[src/rtl/prism_cfg_pkg.sv]
// Shared types for the PRISM config sequencer: state encoding and queue entry.
package prism_cfg_pkg;

    localparam int ADDR_W = 6;
    localparam int DATA_W = 32;

    // Sequencer states, kept as plain constants so the encoding is stable in netlists.
    typedef logic [2:0] state_t;
    localparam state_t S_IDLE      = 3'd0;
    localparam state_t S_HALT_REQ  = 3'd1;
    localparam state_t S_WAIT_HALT = 3'd2;
    localparam state_t S_LOAD      = 3'd3;
    localparam state_t S_RELEASE   = 3'd4;

    // One queued debug write.
    typedef struct packed {
        logic [ADDR_W-1:0] addr;
        logic [DATA_W-1:0] data;
    } entry_t;

endpackage

[src/rtl/prism_cfg_if.sv]
// Host-side and PRISM-side signal bundle of the config sequencer.
interface prism_cfg_if;
    import prism_cfg_pkg::*;

    logic              host_wr;
    logic [ADDR_W-1:0] host_addr;
    logic [DATA_W-1:0] host_wdata;
    logic              q_push;
    logic [ADDR_W-1:0] q_addr;
    logic [DATA_W-1:0] q_data;
    logic              q_full;
    logic [3:0]        q_level;
    logic              start;
    logic              abort;
    logic              irq_clr;
    logic              prism_halted;
    logic              dbg_wr;
    logic [ADDR_W-1:0] dbg_addr;
    logic [DATA_W-1:0] dbg_wdata;
    logic              dbg_reset;
    logic              fsm_enable;
    logic              busy;
    logic              done;
    logic              err;
    logic              irq;

    // Host / register-decode side.
    modport master (
        output host_wr, host_addr, host_wdata, q_push, q_addr, q_data,
               start, abort, irq_clr, prism_halted,
        input  q_full, q_level, dbg_wr, dbg_addr, dbg_wdata,
               dbg_reset, fsm_enable, busy, done, err, irq
    );

    // Sequencer side.
    modport slave (
        input  host_wr, host_addr, host_wdata, q_push, q_addr, q_data,
               start, abort, irq_clr, prism_halted,
        output q_full, q_level, dbg_wr, dbg_addr, dbg_wdata,
               dbg_reset, fsm_enable, busy, done, err, irq
    );
endinterface

[src/rtl/prism_cfg_fifo.sv]
// DEPTH-entry synchronous FIFO; head entry is visible every cycle so a pop can
// drive the debug port in the same cycle it is taken.
module prism_cfg_fifo
    import prism_cfg_pkg::*;
#(
    parameter int DEPTH = 8,
    localparam int PW = $clog2(DEPTH),
    localparam int LW = PW + 1
) (
    input  logic          clk,
    input  logic          rst_n,
    input  logic          flush,
    input  logic          push,
    input  logic          pop,
    input  entry_t        wentry,
    output entry_t        head,
    output logic          full,
    output logic          empty,
    output logic [LW-1:0] level
);

    entry_t          mem [DEPTH];
    logic [PW-1:0]   wr_ptr_reg;
    logic [PW-1:0]   rd_ptr_reg;
    logic [LW-1:0]   level_reg;

    // Storage array carries no reset; contents are only meaningful below level.
    always_ff @(posedge clk) begin
        if (push && !flush) begin
            mem[wr_ptr_reg] <= wentry;
        end
    end

    // Pointers wrap naturally since DEPTH is a power of two; flush empties at once.
    always_ff @(posedge clk or negedge rst_n) begin
        if (!rst_n) begin
            wr_ptr_reg <= '0;
            rd_ptr_reg <= '0;
            level_reg  <= '0;
        end else if (flush) begin
            wr_ptr_reg <= '0;
            rd_ptr_reg <= '0;
            level_reg  <= '0;
        end else begin
            if (push) wr_ptr_reg <= wr_ptr_reg + PW'(1);
            if (pop)  rd_ptr_reg <= rd_ptr_reg + PW'(1);
            unique case ({push, pop})
                2'b10:   level_reg <= level_reg + LW'(1);
                2'b01:   level_reg <= level_reg - LW'(1);
                default: level_reg <= level_reg;
            endcase
        end
    end

    assign head  = mem[rd_ptr_reg];
    assign full  = (level_reg == LW'(DEPTH));
    assign empty = (level_reg == '0);
    assign level = level_reg;

endmodule

[src/rtl/prism_cfg_sequencer.sv]
// PRISM debug-port sequencer: queues config words, halts PRISM, drains the
// queue onto the debug write port (host writes take priority) and re-enables.
module prism_cfg_sequencer
    import prism_cfg_pkg::*;
#(
    parameter int DEPTH   = 8,
    parameter int TIMEOUT = 255
) (
    input logic        clk,
    input logic        rst_n,
    prism_cfg_if.slave bus
);

    localparam int         LW        = $clog2(DEPTH) + 1;
    localparam logic [7:0] TIMEOUT_C = 8'(TIMEOUT);

    state_t          state_reg;
    logic [7:0]      ctr_reg;
    logic            dbg_reset_reg;
    logic            fsm_enable_reg;
    logic            done_reg;
    logic            err_reg;

    entry_t          push_entry;
    entry_t          head_entry;
    logic            fifo_full;
    logic            fifo_empty;
    logic [LW-1:0]   fifo_level;
    logic            pop_en;
    logic            push_en;
    logic            overflow;
    logic            timeout_hit;
    logic            set_done;

    prism_cfg_fifo #(.DEPTH(DEPTH)) u_fifo (
        .clk    (clk),
        .rst_n  (rst_n),
        .flush  (bus.abort),
        .push   (push_en),
        .pop    (pop_en),
        .wentry (push_entry),
        .head   (head_entry),
        .full   (fifo_full),
        .empty  (fifo_empty),
        .level  (fifo_level)
    );

    // Queue control: host write stalls the drain; abort drops any push silently.
    // A push into a full queue is still taken when the same cycle pops.
    always_comb begin
        push_entry.addr = bus.q_addr;
        push_entry.data = bus.q_data;
        pop_en      = (state_reg == S_LOAD) && !fifo_empty && !bus.host_wr && !bus.abort;
        push_en     = bus.q_push && !bus.abort && (!fifo_full || pop_en);
        overflow    = bus.q_push && !bus.abort && fifo_full && !pop_en;
        timeout_hit = (state_reg == S_WAIT_HALT) && !bus.prism_halted &&
                      (ctr_reg == TIMEOUT_C) && !bus.abort;
        set_done    = (state_reg == S_RELEASE) && !bus.abort;
    end

    // Debug port mux: host write goes straight through, otherwise the popped head.
    always_comb begin
        bus.dbg_wr    = bus.host_wr | pop_en;
        bus.dbg_addr  = bus.host_wr ? bus.host_addr  : head_entry.addr;
        bus.dbg_wdata = bus.host_wr ? bus.host_wdata : head_entry.data;
    end

    // Sequence FSM with registered PRISM controls; abort overrides every state.
    always_ff @(posedge clk or negedge rst_n) begin
        if (!rst_n) begin
            state_reg      <= S_IDLE;
            ctr_reg        <= '0;
            dbg_reset_reg  <= 1'b0;
            fsm_enable_reg <= 1'b0;
        end else if (bus.abort) begin
            state_reg      <= S_IDLE;
            ctr_reg        <= '0;
            dbg_reset_reg  <= 1'b0;
            fsm_enable_reg <= 1'b0;
        end else begin
            case (state_reg)
                S_IDLE: begin
                    if (bus.start) state_reg <= S_HALT_REQ;
                end
                S_HALT_REQ: begin
                    dbg_reset_reg  <= 1'b1;
                    fsm_enable_reg <= 1'b0;
                    ctr_reg        <= '0;
                    state_reg      <= S_WAIT_HALT;
                end
                S_WAIT_HALT: begin
                    if (bus.prism_halted) begin
                        state_reg <= S_LOAD;
                    end else if (ctr_reg == TIMEOUT_C) begin
                        dbg_reset_reg <= 1'b0;
                        state_reg     <= S_IDLE;
                    end else begin
                        ctr_reg <= ctr_reg + 8'd1;
                    end
                end
                S_LOAD: begin
                    if (fifo_empty) state_reg <= S_RELEASE;
                end
                S_RELEASE: begin
                    dbg_reset_reg  <= 1'b0;
                    fsm_enable_reg <= 1'b1;
                    state_reg      <= S_IDLE;
                end
                default: state_reg <= S_IDLE;
            endcase
        end
    end

    // Sticky status flags; a set in the same cycle as irq_clr takes precedence.
    always_ff @(posedge clk or negedge rst_n) begin
        if (!rst_n) begin
            done_reg <= 1'b0;
            err_reg  <= 1'b0;
        end else begin
            if (set_done)         done_reg <= 1'b1;
            else if (bus.irq_clr) done_reg <= 1'b0;
            if (overflow || timeout_hit) err_reg <= 1'b1;
            else if (bus.irq_clr)        err_reg <= 1'b0;
        end
    end

    assign bus.q_full     = fifo_full;
    assign bus.q_level    = 4'(fifo_level);
    assign bus.dbg_reset  = dbg_reset_reg;
    assign bus.fsm_enable = fsm_enable_reg;
    assign bus.busy       = (state_reg != S_IDLE);
    assign bus.done       = done_reg;
    assign bus.err        = err_reg;
    assign bus.irq        = done_reg | err_reg;

endmodule
[src/flat_wrapper.sv]
// flat-port wrapper written by rule: the top's interface ports become plain ports
module prism_cfg_sequencer_flat import prism_cfg_pkg::*;
#(
    parameter int DEPTH   = 8,
    parameter int TIMEOUT = 255
)
  (clk, rst_n, bus_host_wr, bus_host_addr, bus_host_wdata, bus_q_push, bus_q_addr, bus_q_data, bus_start, bus_abort, bus_irq_clr, bus_prism_halted, bus_q_full, bus_q_level, bus_dbg_wr, bus_dbg_addr, bus_dbg_wdata, bus_dbg_reset, bus_fsm_enable, bus_busy, bus_done, bus_err, bus_irq);
  prism_cfg_if bus_i ();
  input logic clk;
  input logic rst_n;
  input wire logic [$bits(bus_i.host_wr)-1:0] bus_host_wr;
  input wire logic [$bits(bus_i.host_addr)-1:0] bus_host_addr;
  input wire logic [$bits(bus_i.host_wdata)-1:0] bus_host_wdata;
  input wire logic [$bits(bus_i.q_push)-1:0] bus_q_push;
  input wire logic [$bits(bus_i.q_addr)-1:0] bus_q_addr;
  input wire logic [$bits(bus_i.q_data)-1:0] bus_q_data;
  input wire logic [$bits(bus_i.start)-1:0] bus_start;
  input wire logic [$bits(bus_i.abort)-1:0] bus_abort;
  input wire logic [$bits(bus_i.irq_clr)-1:0] bus_irq_clr;
  input wire logic [$bits(bus_i.prism_halted)-1:0] bus_prism_halted;
  output wire logic [$bits(bus_i.q_full)-1:0] bus_q_full;
  output wire logic [$bits(bus_i.q_level)-1:0] bus_q_level;
  output wire logic [$bits(bus_i.dbg_wr)-1:0] bus_dbg_wr;
  output wire logic [$bits(bus_i.dbg_addr)-1:0] bus_dbg_addr;
  output wire logic [$bits(bus_i.dbg_wdata)-1:0] bus_dbg_wdata;
  output wire logic [$bits(bus_i.dbg_reset)-1:0] bus_dbg_reset;
  output wire logic [$bits(bus_i.fsm_enable)-1:0] bus_fsm_enable;
  output wire logic [$bits(bus_i.busy)-1:0] bus_busy;
  output wire logic [$bits(bus_i.done)-1:0] bus_done;
  output wire logic [$bits(bus_i.err)-1:0] bus_err;
  output wire logic [$bits(bus_i.irq)-1:0] bus_irq;
  assign bus_i.host_wr = bus_host_wr;
  assign bus_i.host_addr = bus_host_addr;
  assign bus_i.host_wdata = bus_host_wdata;
  assign bus_i.q_push = bus_q_push;
  assign bus_i.q_addr = bus_q_addr;
  assign bus_i.q_data = bus_q_data;
  assign bus_i.start = bus_start;
  assign bus_i.abort = bus_abort;
  assign bus_i.irq_clr = bus_irq_clr;
  assign bus_i.prism_halted = bus_prism_halted;
  assign bus_q_full = bus_i.q_full;
  assign bus_q_level = bus_i.q_level;
  assign bus_dbg_wr = bus_i.dbg_wr;
  assign bus_dbg_addr = bus_i.dbg_addr;
  assign bus_dbg_wdata = bus_i.dbg_wdata;
  assign bus_dbg_reset = bus_i.dbg_reset;
  assign bus_fsm_enable = bus_i.fsm_enable;
  assign bus_busy = bus_i.busy;
  assign bus_done = bus_i.done;
  assign bus_err = bus_i.err;
  assign bus_irq = bus_i.irq;
  prism_cfg_sequencer #(.DEPTH(DEPTH), .TIMEOUT(TIMEOUT)) u_core (.clk(clk), .rst_n(rst_n), .bus(bus_i));
endmodule
[config.mk]
export PLATFORM = ihp-sg13g2
export DESIGN_NAME = prism_cfg_sequencer_flat
export DESIGN_NICKNAME = d
export VERILOG_FILES = /design/src/rtl/prism_cfg_pkg.sv /design/src/rtl/prism_cfg_if.sv /design/src/rtl/prism_cfg_fifo.sv /design/src/rtl/prism_cfg_sequencer.sv /design/src/flat_wrapper.sv
export SDC_FILE = /design/constraint.sdc
export NUM_CORES = 1
export LEC_CHECK = 0
export BUFFER_PORTS_ARGS = -buffer_cell sg13g2_buf_4
export CORE_UTILIZATION = 50
export CTS_BUF_LIST = sg13g2_buf_16
export DETAILED_ROUTE_END_ITERATION = 16
export GPL_TIMING_DRIVEN = 0
export PLACE_DENSITY = 0.71
export SKIP_LAST_GASP = 1
export SLEW_MARGIN = 20
export SYNTH_ARGS = -nofsm -noshare
export SYNTH_HDL_FRONTEND = slang
export SYNTH_HIERARCHICAL = 1
export SYNTH_SLANG_ARGS = --single-unit
[constraint.sdc]
create_clock -name clk -period 2.7 [get_ports clk]
set_clock_uncertainty 0.05 [all_clocks]
set_input_delay 0.27 -clock clk [delete_from_list [all_inputs] [get_ports clk]]
set_output_delay 0.27 -clock clk [all_outputs]
set_load 0.005 [all_outputs]
[ihp-sg13g2_excerpts/config.mk]
# From ihp-sg13g2/config.mk (excerpt)
# A value set with ?= is a default, which the design's own settings replace.
export DONT_USE_CELLS += \
sg13g2_lgcp_1 \
sg13g2_sighold \
sg13g2_slgcp_1 \
sg13g2_dfrbp_2
export CORE_MARGIN ?= 17.5
export PLACE_DENSITY ?= 0.65
export MIN_ROUTING_LAYER    ?= Metal2
export MAX_ROUTING_LAYER    ?= Metal5
[ihp-sg13g2_excerpts/tech.lef]
# From ihp-sg13g2/lef/sg13g2_tech.lef (excerpt)
LAYER Metal2
  TYPE ROUTING ;
  DIRECTION VERTICAL ;
  PITCH 0.48 ;
  WIDTH 0.20 ;
END Metal2
LAYER Metal3
  TYPE ROUTING ;
  DIRECTION HORIZONTAL ;
  PITCH 0.42 ;
  WIDTH 0.20 ;
END Metal3
LAYER Metal4
  TYPE ROUTING ;
  DIRECTION VERTICAL ;
  PITCH 0.48 ;
  WIDTH 0.20 ;
END Metal4
LAYER Metal5
  TYPE ROUTING ;
  DIRECTION HORIZONTAL ;
  PITCH 0.42 ;
  WIDTH 0.20 ;
END Metal5
# From ihp-sg13g2/lef/sg13g2_stdcell.lef (excerpt)
SITE CoreSite
  CLASS CORE ;
  SIZE 0.48 BY 3.78 ;
END CoreSite
[ihp-sg13g2_excerpts/setRC.tcl]
# From ihp-sg13g2/setRC.tcl (excerpt)
# kohm/um and pF/um, for estimates until the routed wires are extracted.
set_layer_rc -layer Metal2 -resistance 2.53519E-03 -capacitance 1.69121E-04
set_layer_rc -layer Metal3 -resistance 1.54329E-03 -capacitance 1.82832E-04
set_layer_rc -layer Metal4 -resistance 6.31424E-04 -capacitance 1.66454E-04
set_layer_rc -layer Metal5 -resistance 6.84051E-04 -capacitance 8.57431E-05
set_wire_rc -signal -resistance 2.07259E-03 -capacitance 1.73072E-04
set_wire_rc -clock -resistance 2.48603E-03 -capacitance 1.44812E-04
[ihp-sg13g2_excerpts/cells.lib]
/* An excerpt, not the whole library; the values are those that the flow read. It holds, for a
   selection of cell families, the type with the most instances after synthesis (run 1). Some cells
   of the worst setup path after layout (run 1) are included. Delay tables are given for some arcs
   of that path. Everything else is left out. */
/* ihp-sg13g2/lib/sg13g2_stdcell_typ_1p20V_25C.lib */
library (sg13g2_stdcell_typ_1p20V_25C) {
  delay_model : table_lookup;
  capacitive_load_unit (1,pf);
  leakage_power_unit : "1pW";
  time_unit : "1ns";
  voltage_unit : "1V";
  input_threshold_pct_fall : 50;
  input_threshold_pct_rise : 50;
  nom_temperature : 25;
  nom_voltage : 1.2;
  output_threshold_pct_fall : 50;
  output_threshold_pct_rise : 50;
  slew_lower_threshold_pct_fall : 20;
  slew_lower_threshold_pct_rise : 20;
  slew_upper_threshold_pct_fall : 80;
  slew_upper_threshold_pct_rise : 80;
  operating_conditions (sg13g2_stdcell_typ_1p20V_25C) {
    process : 1;
    temperature : 25;
    voltage : 1.2;
  }
  lu_table_template (TIMING_DELAY_7x7ds1) {
    variable_1 : input_net_transition;
    variable_2 : total_output_net_capacitance;
  }
  cell (sg13g2_buf_1) {
    area : 7.2576;
    cell_leakage_power : 110.317;
    pin (X) {
      direction : "output";
      function : "A";
    }
    pin (A) {
      direction : "input";
      capacitance : 0.00226339;
    }
  }
  cell (sg13g2_dfrbpq_1) {
    area : 48.9888;
    cell_leakage_power : 510.516;
    pin (Q) {
      direction : "output";
      function : "IQ";
    }
    pin (CLK) {
      direction : "input";
      capacitance : 0.00276968;
    }
    pin (D) {
      direction : "input";
      capacitance : 0.00141962;
    }
    pin (RESET_B) {
      direction : "input";
      capacitance : 0.00508666;
    }
    ff (IQ,IQN) {
      clear : "RESET_B'";
      clocked_on : "CLK";
      next_state : "D";
    }
  }
  cell (sg13g2_mux2_1) {
    area : 18.144;
    cell_leakage_power : 246.339;
    pin (X) {
      direction : "output";
      function : "(!S*A0)+(S*A1)";
    }
    pin (A0) {
      direction : "input";
      capacitance : 0.00278055;
    }
    pin (A1) {
      direction : "input";
      capacitance : 0.00288461;
    }
    pin (S) {
      direction : "input";
      capacitance : 0.00505031;
    }
  }
  cell (sg13g2_nor2b_2) {
    area : 12.7008;
    pin (Y) {
      direction : "output";
      function : "!(A+!B_N)";
      timing () {
        related_pin : "B_N";
        timing_sense : positive_unate;
        timing_type : combinational;
        cell_rise (TIMING_DELAY_7x7ds1) {
          index_1 ("0.0186, 0.0966, 0.174, 0.3294, 0.6408, 1.263, 2.5074");
          index_2 ("0.001, 0.0468, 0.078, 0.1296, 0.216, 0.36, 0.6");
          values ( \
            "0.0785573, 0.213982, 0.30378, 0.452294, 0.700361, 1.11411, 1.80351", \
            "0.116584, 0.252127, 0.34221, 0.490906, 0.739416, 1.15316, 1.84362", \
            "0.14183, 0.278166, 0.368214, 0.51686, 0.765546, 1.17908, 1.86885", \
            "0.178896, 0.316831, 0.406917, 0.555457, 0.803968, 1.21797, 1.90772", \
            "0.230183, 0.372619, 0.462722, 0.611102, 0.859727, 1.27363, 1.96328", \
            "0.299348, 0.451771, 0.541562, 0.690273, 0.938432, 1.35275, 2.04218", \
            "0.39223, 0.563752, 0.653312, 0.801278, 1.05065, 1.46385, 2.15312" \
          );
        }
      }
    }
    pin (A) {
      direction : "input";
      capacitance : 0.00567165;
    }
    pin (B_N) {
      direction : "input";
      capacitance : 0.00268047;
    }
  }
  cell (sg13g2_o21ai_1) {
    area : 9.072;
    pin (Y) {
      direction : "output";
      function : "!((A1+A2)*B1)";
      timing () {
        related_pin : "A2";
        timing_sense : negative_unate;
        timing_type : combinational;
        cell_rise (TIMING_DELAY_7x7ds1) {
          index_1 ("0.0186, 0.0966, 0.174, 0.3294, 0.6408, 1.263, 2.5074");
          index_2 ("0.001, 0.0234, 0.039, 0.0648, 0.108, 0.18, 0.3");
          values ( \
            "0.0584838, 0.216364, 0.323736, 0.501108, 0.797254, 1.29094, 2.11355", \
            "0.0878974, 0.251992, 0.359716, 0.537206, 0.834034, 1.32767, 2.1505", \
            "0.108542, 0.286795, 0.394957, 0.572486, 0.869307, 1.3633, 2.186", \
            "0.138326, 0.351492, 0.466028, 0.646014, 0.942668, 1.43697, 2.25916", \
            "0.182284, 0.454787, 0.590403, 0.787454, 1.09313, 1.58775, 2.4096", \
            "0.246029, 0.602823, 0.773941, 1.01491, 1.36082, 1.8818, 2.7062", \
            "0.341258, 0.812032, 1.03885, 1.34698, 1.78162, 2.39048, 3.28783" \
          );
        }
      }
    }
    pin (A1) {
      direction : "input";
      capacitance : 0.00337155;
    }
    pin (A2) {
      direction : "input";
      capacitance : 0.0033406;
    }
    pin (B1) {
      direction : "input";
      capacitance : 0.00320963;
    }
  }
}
Use of the excerpt's cells after synthesis (run 1)
cells by type
  cell type                      number  total area (um^2)
  mux2_1                         381     6,912.9
  dfrbpq_1                       329     16,117.3
  buf_1                          56      406.4
  o21ai_1                        15      136.1
  nor2b_2                        3       38.1
  types not in the excerpt (28)  247     4,989.5
  all cells                      1,031   28,600.3

Slew, load and delay along the final worst setup path (run 1)
With extracted wires. A load is pins plus wire; the timer also models wire resistance, so a delay can differ from the table's value at that load.

start of the path
  kind = register to register
  clock arrival at the launching flip-flop = 0.2643 ns

arcs
  cell type  timing arc  edge in and out  input wire delay (ns)  input transition (ns)  load capacitance (pF)  cell delay (ns)
  dfrbpq_1   CLK to Q    rise to rise     0.0000                 0.0243                 0.0309                 0.2449
  nor3_1     B to Y      rise to fall     0.0003                 0.1306                 0.0125                 0.1016
  nor2b_1    B_N to Y    fall to fall     0.0001                 0.0683                 0.0122                 0.1074
  nor3_1     C to Y      fall to rise     0.0002                 0.0575                 0.0035                 0.0899
  nand3_1    C to Y      rise to fall     0.0000                 0.0887                 0.0148                 0.1669
  o21ai_1    A2 to Y     fall to rise     0.0002                 0.1584                 0.0098                 0.1733
  nor2b_1    B_N to Y    rise to rise     0.0001                 0.1430                 0.0118                 0.1817
  buf_8      A to X      rise to rise     0.0002                 0.1174                 0.0358                 0.1141
  nor2b_2    B_N to Y    rise to rise     0.0004                 0.0345                 0.0233                 0.1520
  nand2_2    B to Y      rise to fall     0.0006                 0.1140                 0.0261                 0.1241
  nor3_2     C to Y      fall to rise     0.0003                 0.0958                 0.0176                 0.1466
  buf_8      A to X      rise to rise     0.0002                 0.1475                 0.0398                 0.1251
  buf_2      A to X      rise to rise     0.0004                 0.0376                 0.0877                 0.1916
  buf_8      A to X      rise to rise     0.0008                 0.1840                 0.0282                 0.1316
  buf_2      A to X      rise to rise     0.0006                 0.0345                 0.0713                 0.1674
  mux2_1     S to X      rise to fall     0.0019                 0.1512                 0.0037                 0.1949

end of the path
  arrival = 2.6835 ns
  data required time = 2.7992 ns
  path slack = 0.1156 ns

==> out/metrics.csv, run 1 <==
metric,value,unit
clock-pin slew on the worst setup and hold paths,0.02,ns
"commonest non-fill, non-tap cell in the layout",mux2_1,
Worst EP arrival,2.68,ns
max-slew violations,0,
initial core utilization,51.2,%
Num CTS Buffers,51,
"Design Area, Final",0.0353,mm²
synth unique cells,33,
Die ar.,0.0752,mm²
Final Total Pwr,12.9,mW
GR Util All Layers,9.18,%
Diodes inserted,0,
required time worst endpoint,2.80,ns
pre-CTS setup slack,-0.281,ns
final setup margin,0.116,ns
Area after DPL,0.0326,mm²
Routed Wire Length,52.7,mm
# nets final,1629,
worst slew pin tran,0.502,ns
Synth area leader,dfrbpq_1,
Post-Syn Instances,1031,
Fin Setup TNS,0,ns
clock sinks,329,
Critical Path Sink Type,register,
Placer Congestion,0.505,
layout filler cell count,2475,
Leak Pwr,1570,nW
"flops & latches, synth",329,
CTS hold repair buffers,0,
Worst VDD drop,4720,µV
worst setup path class,register to register,
H-tree depth,3,
Syn Std Cell Area,0.0286,mm²
Vias,9110,
final core occ,63.1,%
proportion of layout cells with a drive suffix above 1,14.8,%
Die Ht,274,µm
ANT nets after route,0,
Die Wd,274,µm
sequential fraction of the synthesis area,56.4,%
Tap Cells,0,
Placed Instances,1491,
area grow syn2layout,23.4,%
Row Count,62,
Synth area leaders,"dfrbpq_1 56%, mux2_1 24%, mux4_1 10%",
Post-Layout Cell Count,1551,
Clock Path Buffers,3,
CTS tree,built,
initial antenna violation count,0,
Largest register FFs,304,
fmax,387,MHz
Clock Latency Late Sink,0.27,ns
Synth Warn #,5,
minimum hold slack,0.0986,ns
DR WL/cell,34.0,µm
1st-iter DRT viols,367,
I/O pin cnt,134,
Synth top area share,56.4,%
Hold Crit Class,primary input to register,
DRC,0,
grt ovf,0,
syn avg cell area,27.7,µm²
endpoints failing setup,0,
crit path launch type,register,
DR pass1 iterations,5,
root buf cell,buf_16,
final worst path period need,2.58,ns
"commonest cells after routing, fill and taps aside","381 x mux2_1, 329 x dfrbpq_1, 304 x tiehi",
first-pass GRT wire length,79.3,mm
RSZ-0062 raised after global routing,false,
"Hold Violations, Final",0,
fin crit share,95.7,%
via/cell ratio,5.87,
placed wire-length estimate,39.3,mm
number of global-route vias before repair,10300,
max-fanout violation count,0,
pin count of the biggest net entering global routing,9,
status,finished clean,
Core Box Area,0.0559,mm²
CP max FO,8,
maxcap violations,0,
port buffer count,94,
headroom to the max-slew limit,80.0,%
PD cells,365,mW/mm²
[layer usage]
| metal | track usage [%] | routed length, µm | up-vias |
|---|---|---|---|
| Metal2 | 21.5 | 27100 | 4181 |
| Metal4 | 0.0624 | 617 | 0 |
| Metal3 | 15.7 | 25000 | 83 |
| Metal5 | 0 | 0 | - |
| Metal1 | - | - | 4846 |
[synth_stat cells]
cell type / number
mux2_1: 381
dfrbpq_1: 329
mux4_1: 76
buf_1: 56
buf_8: 23
buf_2: 16
nor2_1: 16
o21ai_1: 15
a21oi_1: 12
inv_1: 12
nand3_1: 12
nand2_1: 11
nand2b_1: 8
buf_4: 7
nor2_2: 6
nor2b_1: 6
xor2_1: 6
nor3_1: 5
and2_1: 4
buf_16: 4
nand3b_1: 3
nand4_1: 3
nor2b_2: 3
or2_1: 3
xnor2_1: 3
a221oi_1: 2
a22oi_1: 2
nor3_2: 2
a21o_1: 1
and3_1: 1
nand2_2: 1
nand2b_2: 1
tiehi: 1
[worst max-delay path: stages, from the launching register on]
cell,delay [ns]
dfrbpq_1,0.24
nor3_1,0.10
nor2b_1,0.11
nor3_1,0.09
nand3_1,0.17
o21ai_1,0.17
nor2b_1,0.18
buf_8,0.11
nor2b_2,0.15
nand2_2,0.12
nor3_2,0.15
buf_8,0.13
buf_2,0.19
buf_8,0.13
buf_2,0.17
mux2_1,0.19
[area by class of cell]
type / count / area, µm² / area share (%)
Sequential cell: 329 / 16100 / 45.7
Multi-Input combinational cell: 583 / 11000 / 31.3
Clock buffer: 58 / 2630 / 7.45
Tie cell: 304 / 2210 / 6.25
Timing Repair Buffer: 158 / 1860 / 5.27
Buffer: 106 / 1380 / 3.90
Inverter: 12 / 65.3 / 0.185
Clock inverter: 1 / 5.44 / 0.0154
[path summary, 6_finish.rpt]
| path | startpoint | to | slack (ns) | depth (start not counted) |
|---|---|---|---|---|
| max reg2reg | u_core/u_fifo/level[0] | u_core/u_fifo/mem[4][22] | 0.12 | 15 |
| max in group asynchronous | rst_n | u_core/bus.err | 1.73 | 4 |
| min in group asynchronous | rst_n | u_core/u_fifo/level[2] | 0.31 | 2 |
| min | bus_irq_clr | u_core/bus.done | 0.1 | 2 |
| max | u_core/u_fifo/level[0] | u_core/u_fifo/mem[4][22] | 0.12 | 15 |
| min reg2reg | u_core/bus.done | u_core/bus.done | 0.26 | 2 |
[cell families after synthesis]
group,synth area share [%]
compound gates,1.08
xor+xnor,0.457
buf+inv,5.04
flops,56.4
mux,34.3
other cells,0.0254
simple gates,2.75
[timing repair]
item | CTS | global route
setup buffers | 1 | 0
endpoints found under the setup margin | 65 | 56
gates resized for setup | 10 | 6
endpoints found under the hold margin | 0 | 0
[power breakdown]
part           switching [mW]  internal [mW]
Combinational           0.343          0.641
Clock                    1.48           3.12
Sequential              0.142           7.15
Power figures use the tool's default switching activity.
==> inputs of run 2 (changes only) <==
--- a/config.mk
+++ b/config.mk
@@ -6,6 +6,7 @@
 export NUM_CORES = 1
 export LEC_CHECK = 0
 export BUFFER_PORTS_ARGS = -buffer_cell sg13g2_buf_4
+export CORE_MARGIN = 20
 export CORE_UTILIZATION = 50
 export CTS_BUF_LIST = sg13g2_buf_16
 export DETAILED_ROUTE_END_ITERATION = 16
==> run 2 against run 1 <==
  * Cell area about the same
  * Cell count barely moved
  * Global-route usage is essentially flat
  * Wire length is 2.3% higher
  * Critical path type is now register to primary output
  * Largest cell class unchanged
==> out/metrics.csv, run 2 (synthesis results as in run 1) <==
metric,value,unit,change
first-pass GRT wire length,80.9,mm,+2.0%
Reg area,0.0161,mm²,unchanged
Final Total Pwr,12.9,mW,+0.21%
Die ar.,0.0779,mm²,+3.7%
DR WL/cell,34.7,µm,+2.3%
CTS hold repair buffers,0,,unchanged
Placer Congestion,0.507,,+0.26%
CP Cell Sequence,buf_2 -> buf_4 -> buf_1 -> buf_4 -> buf_2 -> mux4_1 -> mux2_1 -> mux2_1 -> buf_4,,
Post-Layout Cell Count,1552,,+0.064%
footprint of the multi-input gates,0.0110,mm²,unchanged
Worst VDD drop,7590,µV,+61%
# nets final,1630,,+0.061%
final setup margin,0.155,ns,+0.0392 ns
RSZ-0062 raised after global routing,false,,
Die Ht,279,µm,+1.8%
PD cells,365,mW/mm²,+0.13%
I/O pin cnt,134,,unchanged
pre-CTS setup slack,-0.191,ns,+0.0908 ns
Die Wd,279,µm,+1.8%
Vias,9122,,+0.13%
proportion of layout cells with a drive suffix above 1,15.0,%,+0.18 points
initial core utilization,51.2,%,unchanged
required time worst endpoint,2.38,ns,-0.42 ns
Diodes inserted,0,,unchanged
clock sinks,329,,unchanged
Leak Pwr,1570,nW,-0.37%
worst slew pin tran,0.505,ns,+0.00299 ns
1st-iter DRT viols,311,,-15%
"Hold Violations, Final",0,,unchanged
minimum hold slack,0.0992,ns,+0.000660 ns
number of global-route vias before repair,10400,,+0.57%
grt ovf,0,,unchanged
max-fanout violation count,0,,unchanged
crit path launch type,register,,
layout filler cell count,2529,,+2.2%
Slowest Stage Delay on Critical Path,0.35,ns,+0.11 ns
CTS tree,built,,
Clock Latency Late Sink,0.27,ns,about the same
"commonest cells after routing, fill and taps aside","381 x mux2_1, 329 x dfrbpq_1, 304 x tiehi",,
CP Buf/Inv Count,6,,+1
Largest register FFs,304,,unchanged
endpoints failing setup,0,,unchanged
initial antenna violation count,0,,unchanged
headroom to the max-slew limit,79.9,%,-0.12 points
Num CTS Buffers,51,,unchanged
CP max stage cell,buf_1,,
GR Util All Layers,9.13,%,-0.043 points
Hold Crit Class,primary input to register,,
Clock Path Buffers,3,,unchanged
via/cell ratio,5.88,,about the same
status,finished clean,,
critical path's top delay family,buffers and inverters,,
pin count of the biggest net entering global routing,9,,unchanged
H-tree depth,3,,unchanged
Row Count,62,,unchanged
Critical Path Sink Type,primary output,,
final worst path period need,2.55,ns,-0.0392 ns
placed wire-length estimate,40.5,mm,+3.1%
Core Box Area,0.0559,mm²,unchanged
worst setup path class,register to primary output,,
clock-pin slew on the worst setup and hold paths,0.02,ns,about the same
root buf cell,buf_16,,
Area after DPL,0.0326,mm²,unchanged
Fin Setup TNS,0,ns,unchanged
fmax,393,MHz,+1.5%
CP max FO,8,,unchanged
area grow syn2layout,23.5,%,about the same
DR pass1 iterations,4,,-1
max-slew violations,0,,unchanged
ANT nets after route,0,,unchanged
Routed Wire Length,53.9,mm,+2.3%
maxcap violations,0,,unchanged
DRC,0,,unchanged
"Design Area, Final",0.0353,mm²,about the same
Placed Instances,1491,,unchanged
final core occ,63.2,%,about the same
port buffer count,94,,unchanged
Worst EP arrival,2.23,ns,-0.45 ns
Tap Cells,0,,unchanged
fin crit share,94.3,%,-1.5 points
Crit path top cell by count,buf_4,,
"commonest non-fill, non-tap cell in the layout",mux2_1,,
-- run 2: changes by cell type in the layout (fill, tap and decap cells not counted), sizes merged --
cell  change
buf       +1
-- run 2: worst register-to-register path, stage by stage (launching register included) --
cell and delay (ns):
dfrbpq_1 0.24, nor3_1 0.10, nor2b_1 0.11, nor3_1 0.09, nand3_1 0.20, o21ai_1 0.17, nor2b_1 0.17, buf_8 0.11
nor2b_2 0.14, nand2_2 0.13, nor2_2 0.10, buf_8 0.10, buf_2 0.18, buf_8 0.13, buf_2 0.18, mux2_1 0.20
-- run 2: cell type report --
| class | instances | area share (%) |
|---|---|---|
| plain buffers | 106 | 3.90 |
| clock buffers | 58 | 7.45 |
| clock inverters | 1 | 0.0154 |
| inverters | 12 | 0.185 |
| multi-input cells | 583 | 31.2 |
| flip-flops and latches | 329 | 45.6 |
| tie cells | 304 | 6.25 |
| repair buffers | 159 | 5.35 |
-- run 2: path summary, 6_finish.rpt --
kind	from	endpoint	slack, ns	cells after the start
setup / recovery	u_core/u_fifo/rd_ptr_reg[2]	bus_dbg_addr[3]	0.15	9
hold / removal	bus_irq_clr	u_core/bus.done	0.1	2
setup reg to reg	u_core/u_fifo/level[0]	u_core/u_fifo/mem[7][33]	0.19	15
hold reg to reg	u_core/ctr_reg[2]	u_core/ctr_reg[2]	0.26	2
min in group asynchronous	rst_n	u_core/u_fifo/wr_ptr_reg[0]	0.39	2
max in group asynchronous	rst_n	u_core/ctr_reg[5]	1.44	5
-- run 2: timing repair --
item / in CTS / in global routing
setup buffers: 0 / 2
hold endpoints to repair: 0 / 0
endpoints found under the setup margin: 89 / 74
pin swaps: 0 / 1
gates resized for setup: 15 / 7
-- run 2: metal layers --
layer	vias to the layer above	wire [µm]	global-route usage (%)
Metal2	4228	28900	22.1
Metal5	-	0	0
Metal4	0	442	0.0830
Metal3	51	24500	15.1
Metal1	4843	-	-
-- run 2: power by group --
group          total [mW]  internal (mW)  switching (mW)
combinational       0.993          0.641           0.352
sequential           7.29           7.15           0.142
clock                4.62           3.12            1.50
total                12.9           10.9            1.99
==> inputs of run 3 (changes only) <==
--- a/config.mk
+++ b/config.mk
@@ -6,6 +6,7 @@
 export NUM_CORES = 1
 export LEC_CHECK = 0
 export BUFFER_PORTS_ARGS = -buffer_cell sg13g2_buf_4
+export CORE_ASPECT_RATIO = 0.6
 export CORE_MARGIN = 20
 export CORE_UTILIZATION = 50
 export CTS_BUF_LIST = sg13g2_buf_16
==> run 3 against run 2 <==
  * Maximum frequency decreased by 2.6%
  * Combinational power fell by 0.8%
  * Non-clock buffer count unchanged
  * Clock power is essentially flat
  * Via count shrank 1.3%
  * Critical endpoint is now u_core/u_fifo/mem[1][23]
==> out/metrics.csv, run 3 (synthesis results as in run 1) <==
metric,value,unit,change
I/O pin cnt,134,,unchanged
Tap Cells,0,,unchanged
worst slew pin tran,0.516,ns,+0.0119 ns
grt ovf,0,,unchanged
required time worst endpoint,2.80,ns,+0.42 ns
CTS tree,built,,
# nets final,1630,,unchanged
final core occ,63.2,%,about the same
fmax,383,MHz,-2.6%
status,finished clean,,
via/cell ratio,5.80,,-1.3%
CP max FO,8,,unchanged
CTS hold repair buffers,0,,unchanged
Hold Crit Class,primary input to register,,
initial antenna violation count,0,,unchanged
Metal2 Wirelength,26.3,mm,-9.1%
Die Ht,225,µm,-19%
minimum hold slack,0.105,ns,+0.00579 ns
pre-CTS setup slack,-0.159,ns,+0.0314 ns
first-pass GRT wire length,80.2,mm,-0.86%
number of global-route vias before repair,10400,,-0.096%
Vias,9001,,-1.3%
max-fanout violation count,0,,unchanged
Worst VDD drop,7560,µV,-0.31%
Num CTS Buffers,51,,unchanged
"Design Area, Final",0.0353,mm²,about the same
Leak Pwr,1570,nW,about the same
worst hold path depth,2,,unchanged
root buf cell,buf_16,,
layout filler cell count,2515,,-0.55%
reg2reg start,u_core/u_fifo/level[0],,
Routed Wire Length,53.6,mm,-0.50%
Die ar.,0.0786,mm²,+0.81%
final setup margin,0.0879,ns,-0.0669 ns
crit path launch type,register,,
Worst EP arrival,2.71,ns,+0.48 ns
ANT nets after route,0,,unchanged
PD cells,365,mW/mm²,-0.12%
fin crit share,96.7,%,+2.5 points
1st-iter DRT viols,252,,-19%
worst setup path class,register to register,,
maxcap violations,0,,unchanged
FF-to-FF End,u_core/u_fifo/mem[1][23],,
Hold EP,u_core/bus.done,,
area grow syn2layout,23.6,%,about the same
endpoints failing setup,0,,unchanged
DRC,0,,unchanged
R2R depth,15,,unchanged
Reg area,0.0161,mm²,unchanged
WL Metal3,27.1,mm,+10%
Clock Latency Late Sink,0.27,ns,about the same
DR WL/cell,34.6,µm,-0.50%
max-slew violations,0,,unchanged
Core Box Area,0.0559,mm²,about the same
initial core utilization,51.2,%,about the same
Worst R2R Setup Slack,0.09,ns,-0.10 ns
Die Wd,349,µm,+25%
H-tree depth,3,,unchanged
headroom to the max-slew limit,79.4,%,-0.47 points
port buffer count,94,,unchanged
footprint of the multi-input gates,0.0110,mm²,unchanged
"commonest cells after routing, fill and taps aside","381 x mux2_1, 329 x dfrbpq_1, 304 x tiehi",,
Metal4 WL,245,µm,-45%
DR pass1 iterations,4,,unchanged
clock-pin slew on the worst setup and hold paths,0.03,ns,about the same
Row Count,48,,-23%
Diodes inserted,0,,unchanged
Area after DPL,0.0326,mm²,unchanged
"Hold Violations, Final",0,,unchanged
hold path start,bus_irq_clr,,
final worst path period need,2.61,ns,+0.0669 ns
clock sinks,329,,unchanged
Critical Path Sink Type,register,,
GR Util All Layers,8.90,%,-0.24 points
pin count of the biggest net entering global routing,9,,unchanged
proportion of layout cells with a drive suffix above 1,15.2,%,+0.19 points
Placer Congestion,0.501,,-1.1%
placed wire-length estimate,40.9,mm,+0.88%
Clock Path Buffers,3,,unchanged
Largest register FFs,304,,unchanged
"commonest non-fill, non-tap cell in the layout",mux2_1,,
RSZ-0062 raised after global routing,true,,
[run 3: changes by cell type in the layout (fill, tap and decap cells not counted)]
cell,delta
buf_4,+1
buf_2,+2
buf_1,-3
[run 3: worst max path at each step]
stage                                 startpoint                       end  slack, ns  cells after the start
after floorplan           u_core/u_fifo/level[0]  u_core/u_fifo/mem[4][17]       0.85                     13
after global placement    u_core/u_fifo/level[0]   u_core/u_fifo/mem[2][9]       0.51                     12
after detailed placement  u_core/u_fifo/level[0]  u_core/u_fifo/mem[2][31]      -0.16                     15
after CTS                 u_core/u_fifo/level[0]  u_core/u_fifo/mem[7][31]      0.002                     15
after global routing      u_core/u_fifo/level[0]  u_core/u_fifo/mem[7][31]      0.005                     15
final                     u_core/u_fifo/level[0]  u_core/u_fifo/mem[1][23]       0.09                     15
[run 3: what timing repair did]
action | in CTS | in global routing
setup buffers | 0 | 2
hold endpoints to repair | 0 | 0
cloned | 0 | 0
endpoints found under the setup margin | 112 | 92
resized for setup | 16 | 10
[run 3: area by class of cell]
class | instances | share of cell area (%)
tie | 304 | 6.24
multi-input combinational | 583 | 31.2
clock buffer | 58 | 7.45
timing repair buffer | 159 | 5.38
inverter | 12 | 0.185
buffer | 106 | 3.90
sequential | 329 | 45.6
clock inverter | 1 | 0.0154
[run 3: where the power goes]
| part | switching (mW) | total (mW) | internal (mW) |
|---|---|---|---|
| registers | 0.146 | 7.30 | 7.15 |
| clock network | 1.49 | 4.61 | 3.12 |
| logic | 0.344 | 0.985 | 0.641 |
[run 3: critical path: stages, from the launching register on]
cell	delay [ns]
dfrbpq_1	0.25
nor3_1	0.10
nor2b_1	0.13
nor3_1	0.10
nand3_1	0.21
o21ai_1	0.17
nor2b_1	0.18
buf_8	0.11
nor2b_2	0.13
nand2b_2	0.13
nor2_2	0.13
buf_8	0.10
buf_2	0.18
buf_8	0.13
buf_2	0.18
mux2_1	0.20
[run 3: per-stage QoR]
step,TNS [ns],power (mW),std cells
floorplan,0,7.98,1334
global placement,0,8.30,1428
detailed placement,-11.72,8.33,1491
CTS,0,12.9,1550
global route,0,13.2,1552
finish,0,12.9,1552
[run 3: routing by layer]
layer | vias up | GRT usage [%] | part of all wire, %
Metal2 | 4122 | 19.0 | 49
Metal3 | 43 | 16.7 | 50
Metal5 | - | 0 | 0
Metal4 | 0 | 0.0216 | 0.46
Metal1 | 4836 | - | -
